<file path="config.mk">
export PLATFORM = asap7
export DESIGN_NAME = serial_subtractor_flat
export DESIGN_NICKNAME = d
export VERILOG_FILES = /design/src/rtl/serial_subtractor_if.sv /design/src/rtl/serial_subtractor.sv /design/src/flat_wrapper.sv
export SDC_FILE = /design/constraint.sdc
export NUM_CORES = 1
export LEC_CHECK = 0
export CAP_MARGIN = 20
export CORE_UTILIZATION = 25
export CORNER = TC
export CTS_BUF_LIST = BUFx8_ASAP7_75t_R
export CTS_CLUSTER_SIZE = 10
export DETAILED_ROUTE_END_ITERATION = 10
export DONT_BUFFER_PORTS = 1
export HOLD_SLACK_MARGIN = 10.0
export PLACE_DENSITY = 0.42
export RECOVER_POWER = 50
export SYNTH_ARGS = -nofsm -noshare
export SYNTH_HDL_FRONTEND = slang
export SYNTH_SLANG_ARGS = --single-unit
</file>
<file path="constraint.sdc">
# times in ps, capacitances in fF
create_clock -name clk -period 365 [get_ports clk]
set_clock_uncertainty 10 [all_clocks]
set_input_delay 18.25 -clock clk [delete_from_list [all_inputs] [get_ports clk]]
set_output_delay 18.25 -clock clk [all_outputs]
set_load 10 [all_outputs]
</file>
<file path="src/rtl/serial_subtractor_if.sv">
`default_nettype none
// ============================================================================
// Module      : serial_subtractor_if
// Description : Operand/result bundle for the bit-serial subtractor.
// Revision    : 1.0 - initial release
// ============================================================================
interface serial_subtractor_if #(
    parameter int WIDTH = 8
) ();
    logic             start;
    logic [WIDTH-1:0] a;
    logic [WIDTH-1:0] b;
    logic             bin;
    logic             busy;
    logic             done;
    logic [WIDTH-1:0] diff;
    logic             bout;
    logic             zero;

    modport master (
        output start, a, b, bin,
        input  busy, done, diff, bout, zero
    );

    modport slave (
        input  start, a, b, bin,
        output busy, done, diff, bout, zero
    );
endinterface
`default_nettype wire

</file>
<file path="src/rtl/serial_subtractor.sv">
`default_nettype none
// ============================================================================
// Module      : serial_subtractor
// Description : LSB-first bit-serial subtractor, diff = a - b - bin.
// Revision    : 1.0 - initial release
// ============================================================================
module serial_subtractor #(
    parameter int WIDTH = 8,
    parameter int CW    = 6
) (
    input  wire logic          clk,
    input  wire logic          rst_n,
    serial_subtractor_if.slave bus
);
    localparam logic [CW-1:0] C_LAST = CW'(WIDTH - 1);

    typedef enum logic [1:0] {
        S_IDLE  = 2'd0,
        S_SHIFT = 2'd1,
        S_DONE  = 2'd2
    } state_t;

    state_t           r_state;
    logic [CW-1:0]    r_cnt;
    logic [WIDTH-1:0] r_sa;
    logic [WIDTH-1:0] r_sb;
    logic [WIDTH-1:0] r_res;
    logic             r_br;
    logic             r_busy;
    logic             r_done;
    logic [WIDTH-1:0] r_diff;
    logic             r_bout;
    logic             r_zero;

    logic             w_d;
    logic             w_br_next;
    logic [WIDTH-1:0] w_res_next;

    // Single full-subtractor cell operating on the current LSBs.
    assign w_d        = r_sa[0] ^ r_sb[0] ^ r_br;
    assign w_br_next  = (~r_sa[0] & r_sb[0]) | (~(r_sa[0] ^ r_sb[0]) & r_br);
    assign w_res_next = {w_d, r_res[WIDTH-1:1]};

    always_ff @(posedge clk or negedge rst_n) begin
        if (!rst_n) begin
            r_state <= S_IDLE;
            r_cnt   <= '0;
            r_sa    <= '0;
            r_sb    <= '0;
            r_res   <= '0;
            r_br    <= 1'b0;
            r_busy  <= 1'b0;
            r_done  <= 1'b0;
            r_diff  <= '0;
            r_bout  <= 1'b0;
            r_zero  <= 1'b0;
        end else begin
            r_done <= 1'b0;
            case (r_state)
                S_IDLE, S_DONE: begin
                    // DONE accepts a new start just like IDLE, giving back-to-back operation.
                    if (bus.start) begin
                        r_sa    <= bus.a;
                        r_sb    <= bus.b;
                        r_br    <= bus.bin;
                        r_cnt   <= '0;
                        r_busy  <= 1'b1;
                        r_state <= S_SHIFT;
                    end else begin
                        r_busy  <= 1'b0;
                        r_state <= S_IDLE;
                    end
                end
                S_SHIFT: begin
                    r_sa  <= r_sa >> 1;
                    r_sb  <= r_sb >> 1;
                    r_res <= w_res_next;
                    r_br  <= w_br_next;
                    r_cnt <= r_cnt + 1'b1;
                    if (r_cnt == C_LAST) begin
                        r_busy  <= 1'b0;
                        r_done  <= 1'b1;
                        r_diff  <= w_res_next;
                        r_bout  <= w_br_next;
                        r_zero  <= (w_res_next == '0);
                        r_state <= S_DONE;
                    end
                end
                default: begin
                    r_busy  <= 1'b0;
                    r_state <= S_IDLE;
                end
            endcase
        end
    end

    assign bus.busy = r_busy;
    assign bus.done = r_done;
    assign bus.diff = r_diff;
    assign bus.bout = r_bout;
    assign bus.zero = r_zero;
endmodule
`default_nettype wire

</file>
<file path="src/flat_wrapper.sv">
// flat-port wrapper written by rule: the top's interface ports become plain ports
module serial_subtractor_flat 
#(
    parameter int WIDTH = 8,
    parameter int CW    = 6
)
  (clk, rst_n, bus_start, bus_a, bus_b, bus_bin, bus_busy, bus_done, bus_diff, bus_bout, bus_zero);
  serial_subtractor_if #(.WIDTH(WIDTH)) bus_i ();
  input  wire logic clk;
  input  wire logic rst_n;
  input wire logic [$bits(bus_i.start)-1:0] bus_start;
  input wire logic [$bits(bus_i.a)-1:0] bus_a;
  input wire logic [$bits(bus_i.b)-1:0] bus_b;
  input wire logic [$bits(bus_i.bin)-1:0] bus_bin;
  output wire logic [$bits(bus_i.busy)-1:0] bus_busy;
  output wire logic [$bits(bus_i.done)-1:0] bus_done;
  output wire logic [$bits(bus_i.diff)-1:0] bus_diff;
  output wire logic [$bits(bus_i.bout)-1:0] bus_bout;
  output wire logic [$bits(bus_i.zero)-1:0] bus_zero;
  assign bus_i.start = bus_start;
  assign bus_i.a = bus_a;
  assign bus_i.b = bus_b;
  assign bus_i.bin = bus_bin;
  assign bus_busy = bus_i.busy;
  assign bus_done = bus_i.done;
  assign bus_diff = bus_i.diff;
  assign bus_bout = bus_i.bout;
  assign bus_zero = bus_i.zero;
  serial_subtractor #(.WIDTH(WIDTH), .CW(CW)) u_core (.clk(clk), .rst_n(rst_n), .bus(bus_i));
endmodule
</file>
Yosys cells after proc, flatten, opt, wreduce, memory -nomap -nowiden --
Index checks and enable logic that the tools add are counted.
Word-level totals: output and inout bits 12, word-level logic and storage cells 46, flip-flop bits (word level) 45, input port bits 20
Operators by class: bitwise operators 7, reductions and logical operators 6, multiplexer cells 16, equal/unequal tests 5, add/sub/neg operators 1
Operator list (number):
- 8-bit one-hot mux with 2 select lines | 2
- 8-bit two-way mux | 2
- 6-bit one-hot mux with 2 select lines | 1
- 8-bit zero test | 1
- 6-bit by 1-bit adder with 6-bit output (second input constant) | 1
- 6-bit by 3-bit == test with 1-bit output (second input constant) | 1
- 1-bit two-way mux | 6
- 6-bit two-way mux | 1
- 1-bit one-hot mux with 2 select lines | 2
- 2-bit one-hot mux with 2 select lines | 1
- 2-bit AND reduction | 2
- 1-bit bitwise AND | 2
- 2-bit by 1-bit == test with 1-bit output (second input constant) | 1
- 2-bit == test (second input constant) | 1
- 2-bit zero test | 1
- 2-bit two-way mux | 1
- 2-bit by 1-bit inequality test with 1-bit output (second input constant) | 1
- 2-bit inequality test (second input constant) | 1
- 1-bit NOT | 2
- 2-bit nonzero test | 1
- 2-bit OR reduction | 1
- 1-bit bitwise XOR | 2
- 1-bit bitwise OR | 1

Logic depth before layout (Yosys ltp) --
Gate-level depths: netlist of the first run.
depth in word-level cells 5, gate-level depth with buffers 8

Least setup slack after synthesis of the first run --
No wires, ideal clock.
path type reg-to-reg, start register u_core.r_cnt[1], end register u_core.r_diff[1] (netlist: u_core.bus.diff[1]), setup slack 112.1 ps, period minus slack after synthesis 252.9 ps, cell stages (with the launch flop) 8, setup time 20.0 ps, arrival 222.9 ps, path buffers 1, required time 335.0 ps, cells stage by stage DFFASRHQNx1 -> NOR3x2 -> AND3x2 -> NAND2x2 -> INVx6 -> BUFx12f -> NAND2x1 -> OA21x2
On the way: cells in the longest elaborated chain, start to end 2
Ends and longest elaborated chain:
- start: declaration | line serial_subtractor.sv:24 | logic [CW-1:0] r_cnt;
- start signal: assignment | line serial_subtractor.sv:79 | r_cnt <= r_cnt + 1'b1;
- 6-bit by 3-bit == test with 1-bit output | line serial_subtractor.sv:80 | if (r_cnt == C_LAST) begin
- 2-bit AND reduction (no line)
- end signal: assignment | line serial_subtractor.sv:83 | r_diff <= w_res_next;
- end: declaration | line serial_subtractor.sv:31 | logic [WIDTH-1:0] r_diff;
No other way between the ends. A chain may end at the register's enable or synchronous reset.

Final worst setup path of the first run --
start register u_core.r_state[0], end register u_core.r_zero (netlist: u_core.bus.zero)
On the way: cells in the longest elaborated chain, start to end 2
Ends and longest elaborated chain:
- start: declaration | line serial_subtractor.sv:23 | state_t r_state;
- start signal: assignment | line serial_subtractor.sv:46 | r_state <= S_IDLE;
- start signal: assignment | line serial_subtractor.sv:68 | r_state <= S_SHIFT;
- start signal: assignment | line serial_subtractor.sv:71 | r_state <= S_IDLE;
- 2-bit by 1-bit == test with 1-bit output | line serial_subtractor.sv:59 | case (r_state)
- 2-bit AND reduction (no line)
- end signal: assignment | line serial_subtractor.sv:85 | r_zero <= (w_res_next == '0);
- end: declaration | line serial_subtractor.sv:33 | logic r_zero;
No other way between the ends.

==> key figures, run 1 <==
Run status
  • Outcome: finished, final reports clean

Layout
  • Core Util, Final: 32.2%
  • Area Overhead vs Synth: 25.4%
  • Nets: 291
  • Fin area: 36.2 um^2
  • # diodes: 0
  • Share of cells above drive strength 1: 26.3%
  • Fill count: 548

Routing
  • Vias per cell: 5.67
  • DRT iter0 DRCs: 69
  • Final ANT Viol Nets: 0
  • Avg WL per Cell: 1.60 um
  • DR vias: 1974
  • Total Routed Length: 557 um
  • Drt first pass iters: 3
  • DRC: 0

Min path
  • HP Class: in -> async

Timing
  • Hold violation count in the final report: 0
  • Final hold slack: 8.94 ps
  • Measured slew at the worst slew-check pin: 191 ps
  • Slew Viols, Final: 0
  • RSZ-0062 raised after global routing: no
  • Worst relative slew slack: 40.2%
  • Max Fclk: 3.57 GHz
  • Fin crit share: 76.7%
  • Final setup fails: 0
  • Final TNS setup: 0 ps
  • Fin crit period: 280 ps

Die
  • Effective utilization at floorplan: 25.7%
  • Core Box Area: 113 um^2
  • Chip Height: 12.7 um
  • Num ports: 32
  • Core Rows: 39
  • Die Width: 12.7 um
  • DIE AREA: 163 um^2

Yosys
  • FF+latch count, synth: 43
  • Post-synthesis cell count: 187
  • Post-synthesis cell area: 28.9 um^2
  • Synthesized area per cell: 0.154 um^2
  • YS warnings: 1
  • Post-synthesis sequential area ratio: 56.4%
  • Netlist cell types: 29

Pwr
  • Switch share: 41.7%
  • Cell-internal power: 0.414 mW
  • Combinational share of power: 48.3%
  • PwrDens: 19600 mW/mm^2
  • Peak supply drop: 0.00508 V
  • Clock power share: 13.3%
  • Power Total: 0.711 mW
  • P_leak: 21.9 nW
  • Switching pwr: 0.296 mW
  • Flop pwr share: 38.4%

Global routing
  • Gr usage total: 4.31%
  • Vias in the first global route: 1936
  • Largest net degree at the start of global routing: 44
  • First-pass GRT wire length: 904 um
  • Grt total ovfl: 0

Setup path
  • Crit-path max FO: 19
  • Worst setup EP type: flop
  • Setup crit start kind: flop
  • Worst Path Required: 387 ps
  • WP data arrival: 302 ps
  • Crit Path Category: reg -> reg

Placement
  • Cell area after placement: 32.3 um^2
  • DP Wirelength: 377 um
  • Placer Congestion: 0.510
  • I/O Buffers: 0

Clock tree
  • Clock Latency Late Sink: 48 ps
  • Sink Count: 43
  • CTS max path bufs: 2
  • Post-CTS Resized: 0
  • H-tree Lvls: 2
  • Worst-path clk slew: 17 ps
  • Number of setup buffers added after CTS: 0
  • Inserted Clock Buffers: 5
  • Root buffer cell: BUFx8
  • CTS tree: built

Flow run
  • Max cap viols: 0
-- synthesized netlist by cell type --
cell type / instances / share of area [%]
DFFASRHQNx1: 43 / 56
INVx1: 36 / 5.5
AO21x1: 20 / 6.1
AO32x1: 16 / 6.5
NAND2x1: 12 / 3.6
AND3x1: 11 / 3.3
OA21x2: 9 / 3.2
BUFx2: 7 / 1.8
AOI21x1: 6 / 2.4
AND2x2: 4 / 1.2
AND4x1: 2 / 0.71
AO21x2: 2 / 0.71
NOR2x1: 2 / 0.61
OR3x1: 2 / 0.61
AND3x2: 1 / 0.35
AO221x1: 1 / 0.50
BUFx12f: 1 / 0.91
BUFx6f: 1 / 0.50
FAx1: 1 / 0.71
INVx2: 1 / 0.20
INVx6: 1 / 0.40
NAND2x2: 1 / 0.50
NOR3x1: 1 / 0.56
NOR3x2: 1 / 1.0
OA211x2: 1 / 0.40
OAI21x1: 1 / 0.40
OR4x2: 1 / 0.40
OR5x1: 1 / 0.40
TIEHIx1: 1 / 0.15
-- cell usage in the layout (no fill, tap or decap), drive strengths merged --
cell type	n
INV	40
BUF	48
OR5	1
AO32	16
TIEHI	43
OR4	1
OAI21	1
NOR3	2
AND3	12
NAND2	13
AO21	22
AND2	4
OR3	2
AND4	2
OA21	9
FA	1
DFFASRHQN	43
NOR2	2
AOI21	6
AO221	1
OA211	1
-- area by class of cell --
| class | count | area, um^2 | area share, % |
|---|---|---|---|
| inverters | 38 | 1.75 | 4.83 |
| flip-flops and latches | 43 | 16.3 | 45.0 |
| clock inverters | 2 | 0.117 | 0.322 |
| well taps | 78 | 2.27 | 6.28 |
| multi-input cells | 96 | 9.87 | 27.2 |
| tie cells | 43 | 1.88 | 5.19 |
| clock buffers | 5 | 0.875 | 2.41 |
| repair buffers | 43 | 3.16 | 8.73 |
-- path summary, 6_finish.rpt --
path                                                   to  depth (start not counted)                     startpoint  slack [ps]
max                           u_core.bus.zero$_DFFE_PN0P_                          6  u_core.r_state[0]$_DFFE_PN0P_          85
min                        u_core.bus.diff[5]$_DFFE_PN0P_                          2                          rst_n           9
max reg2reg                   u_core.bus.zero$_DFFE_PN0P_                          6  u_core.r_state[0]$_DFFE_PN0P_          85
min reg2reg                   u_core.r_res[1]$_DFFE_PN0P_                          1    u_core.r_res[1]$_DFFE_PN0P_          54
max in group asynchronous      u_core.r_sa[6]$_DFFE_PN0P_                          2                          rst_n         295
min in group clk              u_core.r_cnt[4]$_DFFE_PN0P_                          4                      bus_start          11
-- state kept, by name, summed over array words and instances (netlist names) --
register         flops
u_core.r_state       2
u_core.bus.diff      8
u_core.r_sb          8
u_core.r_res         7
u_core.r_br          1
u_core.bus.done      1
u_core.bus.bout      1
u_core.r_cnt         6
u_core.r_sa          8
u_core.bus.zero      1
-- power by group through the flow --
| stage | logic [mW] | clock network [mW] | registers [mW] |
|---|---|---|---|
| floorplan | 0.299 | 0 | 0.267 |
| global placement | 0.309 | 0 | 0.277 |
| detailed placement | 0.308 | 0 | 0.276 |
| CTS | 0.346 | 0.0964 | 0.274 |
| global route | 0.362 | 0.100 | 0.277 |
| finish | 0.343 | 0.0946 | 0.273 |
-- layer usage --
layer,vias to the layer above,routed length [um],track usage (%)
M5,0,13,1.15
M2,1136,237,9.85
M1,747,-,-
M7,-,0,0
M3,70,269,8.41
M4,21,37,1.75
M6,0,0,0
-- cell families (layout without fill, tap and decap cells) --
kind of cell    after synthesis  in the layout  share of synthesized area, %
simple gates                 39             39                          13.3
fa+ha+maj                     1              1                         0.707
flops                        43             43                          56.4
other cells                   1             43                         0.151
buf+inv                      47             88                          9.24
compound gates               56             56                          20.1
-- per-stage QoR --
step                instances  worst slack [ps]
global placement          300              88.5
global route              348              74.1
finish                    348              85.0
detailed placement        300              86.0
CTS                       348              84.0
floorplan                 229               112
-- worst max-delay path, cell delays in order (launching register included) --
cell         delay, ps
DFFASRHQNx1         85
INVx2               36
AND3x2              45
NAND2x2             20
INVx6               21
AND3x1              29
AO21x2              16
-- repair_timing --
| action | 4_1_cts | 5_1_grt |
|---|---|---|
| hold buffers | 41 | 0 |
| endpoints found under the hold margin | 64 | 0 |
| endpoints found under the setup margin | 0 | 0 |
Power figures use the tool's default switching activity.
==> run 2: changes to the inputs <==
--- a/config.mk
+++ b/config.mk
@@ -13,7 +13,7 @@
 export DETAILED_ROUTE_END_ITERATION = 10
 export DONT_BUFFER_PORTS = 1
 export HOLD_SLACK_MARGIN = 10.0
-export PLACE_DENSITY = 0.42
+export PLACE_DENSITY = 0.43
 export RECOVER_POWER = 50
 export SYNTH_ARGS = -nofsm -noshare
 export SYNTH_HDL_FRONTEND = slang
==> constraint.sdc (replaced) <==
# times in ps, capacitances in fF
create_clock -name clk -period 230 [get_ports clk]
set_clock_uncertainty 10 [all_clocks]
set_input_delay 11.5 -clock clk [delete_from_list [all_inputs] [get_ports clk]]
set_output_delay 11.5 -clock clk [all_outputs]
set_load 10 [all_outputs]
==> run 2 against run 1 <==
The flow now finishes with violations (negative setup slack). Global-route usage grew 0.52 points. First-iteration DRC count shrank 1.4%. Setup slack lost 120 ps. Combinational power grew 96%. Design area grew 15%. Largest cell class unchanged. Maximum frequency grew 7.2%. Register-to-register slack lost 120 ps. Die area is the same. Critical path depth grew 1. Critical endpoint unchanged. Flip-flop and latch count is the same.
==> key figures, run 2 (synthesis gave the netlist of run 1 again) <==
Run status
  • Outcome: finished, violations left
  • Failing checks: negative setup slack

Timing
  • Measured slew at the worst slew-check pin: 148 ps
  • Final setup fails: 10
  • Final TNS setup: -109 ps
  • Fin crit period: 261 ps
  • Slew Viols, Final: 0
  • Hold violation count in the final report: 0
  • PnR worst setup slack: -31.2 ps
  • Fin crit share: 114%
  • Final hold slack: 8.28 ps
  • Max Fclk: 3.83 GHz
  • RSZ-0062 raised after global routing: yes
  • Worst relative slew slack: 53.7%

Layout
  • Core Util, Final: 36.9%
  • Commonest non-fill, non-tap cell in the layout: BUFx2
  • Share of cells above drive strength 1: 40.6%
  • Area Overhead vs Synth: 44.0%
  • Area of the multi-input gates: 10.1 um^2
  • Nets: 345
  • Fin area: 41.6 um^2
  • Most frequent cells in the layout: 60 x BUFx2, 43 x DFFASRHQNx1, 43 x TIEHIx1
  • Sequential Area: 16.3 um^2
  • Fill count: 559
  • # diodes: 0

Setup path
  • Slowest stage delay, CP: 59 ps
  • Cell chain of the critical path: INVx2 -> FAx1 -> BUFx3 -> INVx2 -> AND4x1 -> AND3x1 -> AO21x2
  • Worst setup EP type: flop
  • WP buf/inv: 3
  • Setup crit start kind: flop
  • Setup crit start: u_core.r_br$_DFFE_PN0P_
  • WP data arrival: 283 ps
  • CP most frequent cell: INVx2
  • CP max stage cell: DFFASRHQNx1
  • CP top delay family: flip-flops
  • Crit-path max FO: 3
  • Worst Path Required: 252 ps
  • Reg2reg start: u_core.r_br$_DFFE_PN0P_
  • Crit Path Category: reg -> reg

Placement
  • Cell area after placement: 34.7 um^2
  • Placer Congestion: 0.510
  • I/O Buffers: 0
  • DP Wirelength: 387 um

Die
  • DIE AREA: 163 um^2
  • Chip Height: 12.7 um
  • Num ports: 32
  • Core Rows: 39
  • Core Box Area: 113 um^2
  • Die Width: 12.7 um
  • Effective utilization at floorplan: 25.7%

Routing
  • DRT iter0 DRCs: 68
  • DR vias: 2184
  • DRC: 0
  • Final ANT Viol Nets: 0
  • Drt first pass iters: 4
  • Avg WL per Cell: 1.50 um
  • Total Routed Length: 604 um
  • Vias per cell: 5.42

Clock tree
  • Clock Latency Late Sink: 49 ps
  • Inserted Clock Buffers: 5
  • Sink Count: 43
  • CTS tree: built
  • Worst-path clk slew: 17 ps
  • H-tree Lvls: 2
  • Root buffer cell: BUFx8
  • CTS max path bufs: 2

Min path
  • HP Class: in -> async

Global routing
  • Grt total ovfl: 0
  • First-pass GRT wire length: 1.00 mm
  • Largest net degree at the start of global routing: 33
  • Vias in the first global route: 2100
  • Gr usage total: 4.83%

Pwr
  • Peak supply drop: 0.00898 V
  • PwrDens: 30200 mW/mm^2
  • Power Total: 1.26 mW
  • P_leak: 28.9 nW

Flow run
  • Max cap viols: 0
run 2: layer usage:
layer	vias up	share of wire, %	routed length [um]	track usage (%)
M7	-	0	0	0
M6	0	0	0	0
M5	0	3.0	18	1.33
M4	24	8.1	49	1.94
M3	95	49	295	9.68
M2	1209	40	241	10.7
M1	856	-	-	-
run 2: area by class of cell:
| type | count | area share (%) |
|---|---|---|
| Sequential cell | 43 | 39.2 |
| Multi-Input combinational cell | 96 | 24.4 |
| Timing Repair Buffer | 96 | 19.1 |
| Tap cell | 78 | 5.47 |
| Tie cell | 43 | 4.52 |
| Inverter | 38 | 4.31 |
| Clock buffer | 6 | 2.52 |
| Clock inverter | 2 | 0.315 |
| Timing Repair inverter | 1 | 0.210 |
run 2: report_power, final:
group	internal (mW)	switching [mW]
sequential	0.356	0.0634
clock	0.0915	0.0753
combinational	0.312	0.359
total	0.760	0.498
run 2: path summary, 6_finish.rpt:
check | end | slack [ps] | cells past startpoint
max | u_core.bus.zero$_DFFE_PN0P_ | -31 | 7
min | u_core.bus.done$_DFF_PN0_ | 8 | 3
max reg2reg | u_core.bus.zero$_DFFE_PN0P_ | -31 | 7
min reg2reg | u_core.r_res[1]$_DFFE_PN0P_ | 54 | 1
max in group asynchronous | u_core.bus.diff[2]$_DFFE_PN0P_ | 116 | 4
min in group clk | u_core.r_br$_DFFE_PN0P_ | 14 | 4
run 2: what timing repair did:
| item | in CTS | in global routing |
|---|---|---|
| hold buffers | 60 | 0 |
| pin swaps | 5 | 17 |
| gates cloned | 1 | 0 |
| setup endpoints to repair | 10 | 32 |
| setup buffers | 7 | 1 |
| hold endpoints to repair | 65 | 0 |
| gates resized for setup | 5 | 7 |
run 2: worst min-delay path, stage by stage:
cell,delay (ps)
BUFx2,13
BUFx2,15
BUFx2,61
run 2: through the flow:
stage	setup WS [ps]	std cells
finish	-31.2	403
global route	-36.7	403
CTS	-27.1	402
floorplan	-21.5	229
global placement	-26.3	326
detailed placement	-31.1	326
==> run 3: changes to the inputs <==
--- a/config.mk
+++ b/config.mk
@@ -6,6 +6,8 @@
 export NUM_CORES = 1
 export LEC_CHECK = 0
 export CAP_MARGIN = 20
+export CELL_PAD_IN_SITES_DETAIL_PLACEMENT = 1
+export CELL_PAD_IN_SITES_GLOBAL_PLACEMENT = 1
 export CORE_UTILIZATION = 25
 export CORNER = TC
 export CTS_BUF_LIST = BUFx8_ASAP7_75t_R
@@ -13,7 +15,7 @@
 export DETAILED_ROUTE_END_ITERATION = 10
 export DONT_BUFFER_PORTS = 1
 export HOLD_SLACK_MARGIN = 10.0
-export PLACE_DENSITY = 0.43
+export PLACE_DENSITY = 0.48
 export RECOVER_POWER = 50
 export SYNTH_ARGS = -nofsm -noshare
 export SYNTH_HDL_FRONTEND = slang
==> constraint.sdc (replaced) <==
# times in ps, capacitances in fF
create_clock -name clk -period 250 [get_ports clk]
set_clock_uncertainty 10 [all_clocks]
set_input_delay 12.5 -clock clk [delete_from_list [all_inputs] [get_ports clk]]
set_output_delay 12.5 -clock clk [all_outputs]
set_load 10 [all_outputs]
==> run 3 against run 2 <==
Critical path depth is 1 lower. The flow still finishes with violations (negative setup slack). Clock-buffer cell count is the same. Die area is the same. Clock power decreased by 7%.
==> key figures, run 3 (synthesis gave the netlist of run 1 again) <==
Die
  • Num ports: 32
  • DIE AREA: 163 um^2
  • Die Width: 12.7 um
  • Core Box Area: 113 um^2
  • Effective utilization at floorplan: 25.7%
  • Core Rows: 39
  • Chip Height: 12.7 um

Timing
  • Hold violation count in the final report: 0
  • Final setup fails: 1
  • Final hold slack: 5.25 ps
  • Measured slew at the worst slew-check pin: 189 ps
  • Slew Viols, Final: 0
  • Max Fclk: 3.82 GHz
  • RSZ-0062 raised after global routing: yes
  • Fin crit period: 262 ps
  • PnR worst setup slack: -11.8 ps
  • Final TNS setup: -11.8 ps
  • Worst relative slew slack: 40.9%
  • Fin crit share: 105%

Pwr
  • P_leak: 26.9 nW
  • PwrDens: 28700 mW/mm^2
  • Peak supply drop: 0.00734 V
  • Power Total: 1.15 mW

Layout
  • Nets: 330
  • Fin area: 39.9 um^2
  • # diodes: 0
  • Commonest non-fill, non-tap cell in the layout: BUFx2
  • Sequential Area: 16.3 um^2
  • Most frequent cells in the layout: 57 x BUFx2, 43 x DFFASRHQNx1, 43 x TIEHIx1
  • Share of cells above drive strength 1: 37.1%
  • Fill count: 666
  • Area of the multi-input gates: 9.93 um^2
  • Area Overhead vs Synth: 38.3%

Global routing
  • Gr usage total: 4.83%
  • Grt total ovfl: 0
  • Vias in the first global route: 2210
  • Largest net degree at the start of global routing: 44
  • First-pass GRT wire length: 1.01 mm

Clock tree
  • Root buffer cell: BUFx8
  • Sink Count: 43
  • Worst-path clk slew: 17 ps
  • Inserted Clock Buffers: 5
  • CTS tree: built
  • CTS max path bufs: 2
  • Clock Latency Late Sink: 49 ps
  • H-tree Lvls: 2

Routing
  • Total Routed Length: 633 um
  • DRC: 0
  • Final ANT Viol Nets: 0
  • Avg WL per Cell: 1.63 um
  • Vias per cell: 5.50
  • M2 Routed Length: 258 um
  • Drt first pass iters: 3
  • DR vias: 2135
  • DRT iter0 DRCs: 56
  • Routed length on M4: 29 um
  • Routed M3 length: 324 um

Placement
  • Placer Congestion: 0.505
  • Cell area after placement: 34.0 um^2
  • I/O Buffers: 0
  • DP Wirelength: 413 um

Setup path
  • Cell chain of the critical path: FAx1 -> BUFx3 -> INVx2 -> AND4x1 -> AND3x1 -> AO21x2
  • Crit-path max FO: 3
  • Crit Path Category: reg -> reg
  • Worst Path Required: 271 ps
  • Setup crit start kind: flop
  • Worst setup EP type: flop
  • CP max stage cell: DFFASRHQNx1
  • Slowest stage delay, CP: 68 ps
  • WP data arrival: 283 ps
  • WP buf/inv: 2
  • CP top delay family: flip-flops

Run status
  • Outcome: finished, violations left
  • Failing checks: negative setup slack

Min path
  • HP Class: in -> async

Flow run
  • Max cap viols: 0
==> run 3: cell types whose count changed in the layout (fill, tap and decap cells not counted) <==
cell	change
AND3x2	+1
AND3x4	-1
BUFx2	-3
BUFx3	-9
BUFx6f	-3
NAND2x1	+2
NAND2x2	-2
==> run 3: path summary, 6_finish.rpt <==
path,start,end,slack (ps),cells after the start
min in group clk,bus_b[0],u_core.r_sb[0]$_DFFE_PN0P_,12,4
max reg2reg,u_core.r_sa[0]$_DFFE_PN0P_,u_core.bus.zero$_DFFE_PN0P_,-12,6
max,u_core.r_sa[0]$_DFFE_PN0P_,u_core.bus.zero$_DFFE_PN0P_,-12,6
min reg2reg,u_core.r_res[1]$_DFFE_PN0P_,u_core.r_res[1]$_DFFE_PN0P_,55,1
max in group asynchronous,rst_n,u_core.r_cnt[3]$_DFFE_PN0P_,188,2
min,rst_n,u_core.bus.diff[1]$_DFFE_PN0P_,5,2
==> run 3: layout make-up <==
cell class	instances	share of cell area, %
clock buffer	6	2.63
clock inverter	2	0.329
inverter	38	4.49
multi-input combinational	96	24.9
sequential	43	40.8
tap	78	5.70
tie	43	4.71
timing repair buffer	81	16.2
timing repair inverter	1	0.219
==> run 3: report_power, final <==
part | internal, mW | switching, mW | total (mW)
Combinational | 0.275 | 0.331 | 0.606
Sequential | 0.328 | 0.0574 | 0.385
Clock | 0.0842 | 0.0707 | 0.155
==> run 3: worst register-to-register path: stages (launching register included) <==
cell,delay (ps)
DFFASRHQNx1,68
FAx1,61
BUFx3,27
INVx2,8
AND4x1,29
AND3x1,26
AO21x2,17
==> run 3: metal layers <==
layer	vias to the layer above	GRT usage, %	part of all wire, %
M7	-	0	0
M6	0	0	0
M5	0	1.58	3.3
M4	28	1.53	4.6
M3	67	10.1	51
M2	1214	10.3	41
M1	826	-	-
==> run 3: metrics by stage <==
stage	utilization, %	cells	setup slack, ps
2_1_floorplan	-	229	-1.74
3_3_place_gp	30.2	318	-7.15
3_5_place_dp	30.2	318	-17.6
4_1_cts	35.0	383	-10.8
5_1_grt	35.5	388	-19.4
6_report	35.5	388	-11.8
==> run 3: timing repair <==
item                       in CTS  in global routing
pin swaps                       1                  1
setup endpoints to repair       1                  5
setup buffers                   1                  3
gates cloned                    0                  1
hold buffers                   56                  1
hold endpoints to repair       65                  1
resized for setup               3                  1
